<file path="src/rtl/lia_startup_seq.sv">
// Lock-in datapath startup/reconfiguration sequencer.
// Reset -> source enable -> ready wait -> LPF settle -> run, with sticky fault trap.
module lia_startup_seq #(
    parameter int unsigned RST_CYCLES  = 100,
    parameter int unsigned RDY_TIMEOUT = 100000,
    parameter int unsigned CNT_W       = 32
) (
    input  logic             clk,
    input  logic             rst,
    input  logic             start,
    input  logic             stop,
    input  logic             cfg_update,
    input  logic [CNT_W-1:0] settle_cycles,
    input  logic             adc_ready,
    input  logic             dds_ready,
    output logic             dp_rst,
    output logic             dds_en,
    output logic             adc_en,
    output logic             lpf_en,
    output logic             lpf_clear,
    output logic             out_valid,
    output logic             busy,
    output logic             fault,
    output logic [2:0]       state
);

    localparam int unsigned TMAX = (RST_CYCLES > RDY_TIMEOUT) ? RST_CYCLES : RDY_TIMEOUT;
    localparam int unsigned TW   = $clog2(TMAX + 1);
    localparam logic [TW-1:0] RST_LAST = TW'(RST_CYCLES - 1);
    localparam logic [TW-1:0] RDY_LAST = TW'(RDY_TIMEOUT - 1);

    typedef enum logic [2:0] {
        S_IDLE   = 3'd0,
        S_RESET  = 3'd1,
        S_WAIT   = 3'd2,
        S_SETTLE = 3'd3,
        S_RUN    = 3'd4,
        S_FAULT  = 3'd5
    } state_t;

    state_t           state_q, state_d;
    logic [TW-1:0]    tmr_q, tmr_d;
    logic [CNT_W-1:0] scnt_q, scnt_d;
    logic [CNT_W-1:0] slat_q, slat_d;
    logic             fault_d, clear_d;
    logic             dp_rst_d, src_en_d, lpf_en_d, valid_d, busy_d;
    logic             srcs_ok;

    assign srcs_ok = adc_ready & dds_ready;

    always_comb begin
        state_d = state_q;
        tmr_d   = tmr_q;
        scnt_d  = scnt_q;
        slat_d  = slat_q;
        fault_d = fault;
        clear_d = 1'b0;
        if (stop) begin
            state_d = S_IDLE;
            tmr_d   = '0;
            scnt_d  = '0;
        end else begin
            case (state_q)
                S_IDLE, S_FAULT: begin
                    if (start) begin
                        state_d = S_RESET;
                        tmr_d   = '0;
                        fault_d = 1'b0;
                    end
                end
                S_RESET: begin
                    if (tmr_q >= RST_LAST) begin
                        state_d = S_WAIT;
                        tmr_d   = '0;
                    end else begin
                        tmr_d = tmr_q + TW'(1);
                    end
                end
                S_WAIT: begin
                    if (srcs_ok) begin
                        state_d = S_SETTLE;
                        slat_d  = settle_cycles;
                        scnt_d  = '0;
                        clear_d = 1'b1;
                    end else if (tmr_q >= RDY_LAST) begin
                        state_d = S_FAULT;
                        fault_d = 1'b1;
                    end else begin
                        tmr_d = tmr_q + TW'(1);
                    end
                end
                S_SETTLE: begin
                    if (!srcs_ok) begin
                        state_d = S_FAULT;
                        fault_d = 1'b1;
                    end else if (cfg_update) begin
                        slat_d  = settle_cycles;
                        scnt_d  = '0;
                        clear_d = 1'b1;
                    end else if (scnt_q >= slat_q) begin
                        state_d = S_RUN;
                    end else begin
                        scnt_d = scnt_q + CNT_W'(1);
                    end
                end
                S_RUN: begin
                    // Source loss wins over a simultaneous reconfiguration
                    if (!srcs_ok) begin
                        state_d = S_FAULT;
                        fault_d = 1'b1;
                    end else if (cfg_update) begin
                        state_d = S_SETTLE;
                        slat_d  = settle_cycles;
                        scnt_d  = '0;
                        clear_d = 1'b1;
                    end
                end
                default: begin
                    state_d = S_IDLE;
                    tmr_d   = '0;
                    scnt_d  = '0;
                end
            endcase
        end
        dp_rst_d = (state_d == S_IDLE) || (state_d == S_RESET) || (state_d == S_FAULT);
        src_en_d = (state_d == S_WAIT) || (state_d == S_SETTLE) || (state_d == S_RUN);
        lpf_en_d = (state_d == S_SETTLE) || (state_d == S_RUN);
        valid_d  = (state_d == S_RUN);
        busy_d   = (state_d == S_RESET) || (state_d == S_WAIT) || (state_d == S_SETTLE);
    end

    always_ff @(posedge clk) begin
        if (rst) begin
            state_q   <= S_IDLE;
            tmr_q     <= '0;
            scnt_q    <= '0;
            slat_q    <= '0;
            dp_rst    <= 1'b1;
            dds_en    <= 1'b0;
            adc_en    <= 1'b0;
            lpf_en    <= 1'b0;
            lpf_clear <= 1'b0;
            out_valid <= 1'b0;
            busy      <= 1'b0;
            fault     <= 1'b0;
        end else begin
            state_q   <= state_d;
            tmr_q     <= tmr_d;
            scnt_q    <= scnt_d;
            slat_q    <= slat_d;
            dp_rst    <= dp_rst_d;
            dds_en    <= src_en_d;
            adc_en    <= src_en_d;
            lpf_en    <= lpf_en_d;
            lpf_clear <= clear_d;
            out_valid <= valid_d;
            busy      <= busy_d;
            fault     <= fault_d;
        end
    end

    assign state = state_q;

endmodule
</file>
<file path="config.mk">
export PLATFORM = ihp-sg13g2
export DESIGN_NAME = lia_startup_seq
export DESIGN_NICKNAME = d
export VERILOG_FILES = /design/src/rtl/lia_startup_seq.sv
export SDC_FILE = /design/constraint.sdc
export NUM_CORES = 1
export LEC_CHECK = 0
export BUFFER_PORTS_ARGS = -buffer_cell sg13g2_buf_2
export CAP_MARGIN = 15
export CORE_UTILIZATION = 46
export CTS_CLUSTER_DIAMETER = 120
export CTS_CLUSTER_SIZE = 7
export DETAILED_ROUTE_END_ITERATION = 8
export PLACE_DENSITY = 0.76
export SKIP_LAST_GASP = 1
export SYNTH_ARGS = -nofsm -noshare
export SYNTH_HDL_FRONTEND = slang
export SYNTH_SLANG_ARGS = --single-unit
</file>
<file path="constraint.sdc">
create_clock -name clk -period 2.1 [get_ports clk]
set_clock_uncertainty 0.1 [all_clocks]
set_input_delay 0 -clock clk [delete_from_list [all_inputs] [get_ports clk]]
set_output_delay 0 -clock clk [all_outputs]
set_load 0.005 [all_outputs]
</file>
==> results.md <==
- The flow ran to the end, but the final reports show violations.
- The final reports fail on fanout limit.
- Max-cap violations in this run came to 0.
- The slew of the pin with the lowest slew margin is 0.304 ns.
- STA classifies the critical path startpoint as a flip-flop.
- The final-report hold violation count came to 0.
- In this run the most critical hold path is launched from start.
- The number of antenna violations at the first check in global routing was 0.
- The largest individual stage delay along the critical path comes from the cell dlygate4sd3_1.
- The proportion of power drawn by flip-flops and latches is 0.562.
- The static leakage power is 0.611 uW.
- The first TritonRoute pass finished after 4 iterations.
- The setup slack of the most critical reg-to-reg path is 0.12 ns.
- In this run the tightest slew margin relative to its limit is 0.879.
- The endpoint of the worst hold path is tmr_q[7].
- The internal portion of total power is 3560 uW.
- Summed over all nets, wire length on Metal3 after detailed routing comes to around 7 mm.
- The placeable core region is around 21000 um^2.
- The number of slew-limit violations in the final report is 0.
- The share of the clock period used by the worst path after layout is 0.941.
- The flip-flop cell with the highest count after synthesis is dfrbpq_1.
- The detailed router placed 4993 vias in this run.
- From synthesis to final layout, the design area changed by 23.9%.
- Based on the critical path, the design can be clocked at up to 506 MHz.
- After synthesis, the cell types taking the most area are dfrbpq_1 44%, nand2_1 7.0%, a21oi_1 5.7%.
- The logic gate share of total power is 0.034.
- Using the TritonRoute via totals, the vias-per-cell ratio works out to 5.59.
- By startpoint and endpoint, the worst setup path is classified as reg2reg.
- The worst voltage drop across the vdd grid is 0.00645 V.
- Setup violations remaining at the end of the flow were counted as 0.
- The worst register-to-register path begins at state[1].
- The share of the core filled with cells in the final layout is 0.592.
- Walking the worst path, the cells encountered are buf_1 -> nand2b_1 -> o21ai_1 -> a21oi_1 -> or3_1 -> buf_2 -> buf_1 -> nand2_1 -> a21oi_1 -> dlygate4sd3_1.
- Setup repair after global routing could not meet its margin everywhere.
- Entering global routing, the biggest net connects 17 pins.
- Timing analysis after detailed placement gives a worst setup slack of 0.0929 ns.
- The die covers 33700 um^2.
- The data arrival time at the worst-slack endpoint is a little over 2 ns.
- After clock tree synthesis, the clock-pin slew on the worst setup and hold paths is around 0.030 ns.
- The net count of the finished layout is 930.
- The depth of the worst register-to-register path is 10.
- The width of the die is 184 um.
- The switching share of total power is 0.146.
- The power density relative to cell area is 332 nW/um^2.
- The library cell with the largest summed area after synthesis is dfrbpq_1.
- The mean cell area of the mapped netlist is around 15 um^2.
- The post-synthesis instance total is 691.
- The sort of element at the end of the critical path is a flip-flop.
- The first global-routing pass estimated 29.5 mm of wire.
- The clock tree root buffer cell is buf_8.
- The average detailed-routed wire length per instance is 20.0 um.
- The total length of routed wires is 17.9 mm.
- The reported net switching power is 610 uW.
- The number of register bits inferred by synthesis is 91.
- The post-detailed-route count of antenna-violating nets is 0.
- The clock power share is 0.404.
- The clock passes through at most 2 buffers.
- The number of clock buffers inserted by TritonCTS is 17.
- The via count of the first global-routing pass is between 4000 and 5000.
- Of all nets on the critical path, the largest fanout is 8.
- The worst register-to-register path ends at slat_q[8].
- The post-route minimum period is between 1.5 and 2 ns.
- The routability congestion estimate from global placement is between 0.4 and 0.5.
- After floorplanning, the core was divided into 38 placement rows.
- The count of pins on the block boundary is 50.
- The slack of the critical path is approximately 0.12 ns.
- The mapped netlist covers 10100 um^2.
- The share of cells above drive strength 1 is 0.0940.
- Summed over all nets, wire length on Metal4 after detailed routing comes to 489 um.
- The unique cell type count in the Yosys netlist is 35.
- The clock network latency to the later pin of the worst-skew pair is 0.30 ns.
- The delay of the slowest critical-path stage is 0.38 ns.
- The finished cells cover 12600 um^2.
- The number of max-fanout violations in the final report is 1.
- For this run, the number of Yosys warnings is 1.
- The total of buffers placed on input and output ports is 49.
- In the final routing, the length of wire on Metal2 measures 10.2 mm.
- The starting DRC count in detailed routing is 253.
- The die is ~180 um tall.
- The fraction of post-synthesis cell area in the top cell type by area is 0.439.
- The number of antenna diodes is 0.
- The endpoint required time on the critical path is around 2.2 ns.
- Detailed placement finished with a half-perimeter wire length of 13.5 mm.
- The H-tree was split into 4 levels.
- The cell depth of the worst min-delay path is 6.
- The DRC violations left is 0.
- The tightest min-delay check is of the in2reg type.
- The clock tree from TritonCTS is built.
- The initial utilization of the core area, before any placement, comes to 0.478.
- The share of the Yosys chip area taken by registers is 0.439.
- The number of tap cells added at floorplan is 0.
- The number of sinks driven by the clock tree is 91.
- Summing all placed instances gives a cell area of 11100 um^2.
- Across every metal layer, demand over resource in global routing totals 0.0749.
- The aggregate global routing overflow is 0.
cells by family (layout without fill, tap and decap cells):
family	after synthesis	in the layout	synth area share
and+or+nand+nor	365	365	0.320
AOI/OAI and AO/OA	124	124	0.121
DFF	91	91	0.439
buffers and inverters	75	188	0.0628
xor gates and xnor gates	19	19	0.0272
muxes	16	16	0.0286
other	1	91	0.000715
worst max-delay path by stage:
stage,endpoint,start,slack (ns),cells past startpoint
floorplan,scnt_q[30],scnt_q[0],0.31,12
detailed placement,scnt_q[17],scnt_q[26],0.09,10
global placement,scnt_q[17],scnt_q[25],0.11,10
finish,slat_q[8],state[1],0.12,10
global route,slat_q[8],state[1],-0.05,10
CTS,slat_q[8],state[1],0.06,10
critical path: cells and delay by family (launching register included):
family                 cells  cell delay, ns
AND/OR/NAND/NOR            3            0.42
flip-flops                 1            0.21
buffers and inverters      4            0.80
AO/OA/AOI/OAI              3            0.35
routing by layer:
metal | vias to the layer above | GRT usage | part of all wire
Metal1 | 2717 | - | -
Metal2 | 2161 | 0.203 | 0.57
Metal3 | 115 | 0.107 | 0.40
Metal4 | 0 | 0.00120 | 0.027
Metal5 | - | 0 | 0
timing repair:
| item | in CTS | in global routing |
|---|---|---|
| hold endpoints to repair | 41 | 0 |
| resized for setup | 0 | 5 |
| setup buffers | 0 | 5 |
| hold buffers | 42 | 0 |
| setup endpoints to repair | 0 | 12 |
per-stage QoR:
stage / total power [uW] / TNS [ns] / hold WS, ns / std cells
after global placement: 2470 / 0 / 0.0721 / 825
final: 4170 / 0 / 0.0606 / 894
after CTS: 4200 / 0 / 0.0514 / 889
after global routing: 4290 / -0.0465 / 0.106 / 894
after detailed placement: 2470 / 0 / 0.0760 / 825
after floorplan: 2420 / 0 / 0.00171 / 781
registers in the layout, summed over array words and instances, names as in the netlist:
signal / count
adc_en: 1
busy: 1
dp_rst: 1
fault: 1
lpf_clear: 1
lpf_en: 1
out_valid: 1
scnt_q: 32
slat_q: 32
state: 3
tmr_q: 17
cell type report:
class                           instances  area [um^2]
Fill cell                            1140         8660
Sequential cell                        91         4460
Timing Repair Buffer                  136         1470
Multi-Input combinational cell        524         5050
Tie cell                               91          660
Clock buffer                           17          749
Inverter                               30          163
Clock inverter                          5         27.2
layout by cell type (no fill, tap or decap):
master,count
a21o_1,10
a21oi_1,64
a21oi_2,3
a221oi_1,8
a22oi_1,4
and2_1,27
and2_2,1
and3_1,7
and4_1,2
buf_1,40
buf_16,16
buf_2,54
buf_8,1
dfrbpq_1,91
dlygate4sd3_1,42
inv_1,35
mux2_1,16
nand2_1,98
nand2b_1,38
nand3_1,25
nand3b_1,4
nand4_1,20
nor2_1,65
nor2b_1,22
nor2b_2,1
nor3_1,20
nor3_2,1
nor4_1,6
nor4_2,6
o21ai_1,35
or2_1,9
or3_1,10
or3_2,1
or4_1,2
tiehi,91
xnor2_1,14
xor2_1,5
synthesized netlist by cell type, types with 2 or more instances:
cell type and count:
nand2_1 98, dfrbpq_1 91, nor2_1 65, a21oi_1 64, nand2b_1 38, o21ai_1 35
inv_1 30, buf_1 29, and2_1 28, nand3_1 25, nor2b_1 23, nand4_1 20
nor3_1 20, mux2_1 16, xnor2_1 14, a21o_1 10, or3_1 10, or2_1 9
a221oi_1 8, and3_1 7, buf_4 7, nor4_1 6, nor4_2 6, buf_2 5
xor2_1 5, a22oi_1 4, nand3b_1 4, a21oi_2 3, buf_8 3, and4_1 2
or4_1 2
power groups by stage:
stage | Combinational [uW] | Sequential [uW] | Clock (uW)
final | 142 | 2350 | 1680
after global routing | 158 | 2350 | 1780
after CTS | 138 | 2350 | 1710
after detailed placement | 97.4 | 2370 | 0
after global placement | 97.5 | 2370 | 0
after floorplan | 56.5 | 2370 | 0
Power figures use the tool's default switching activity.
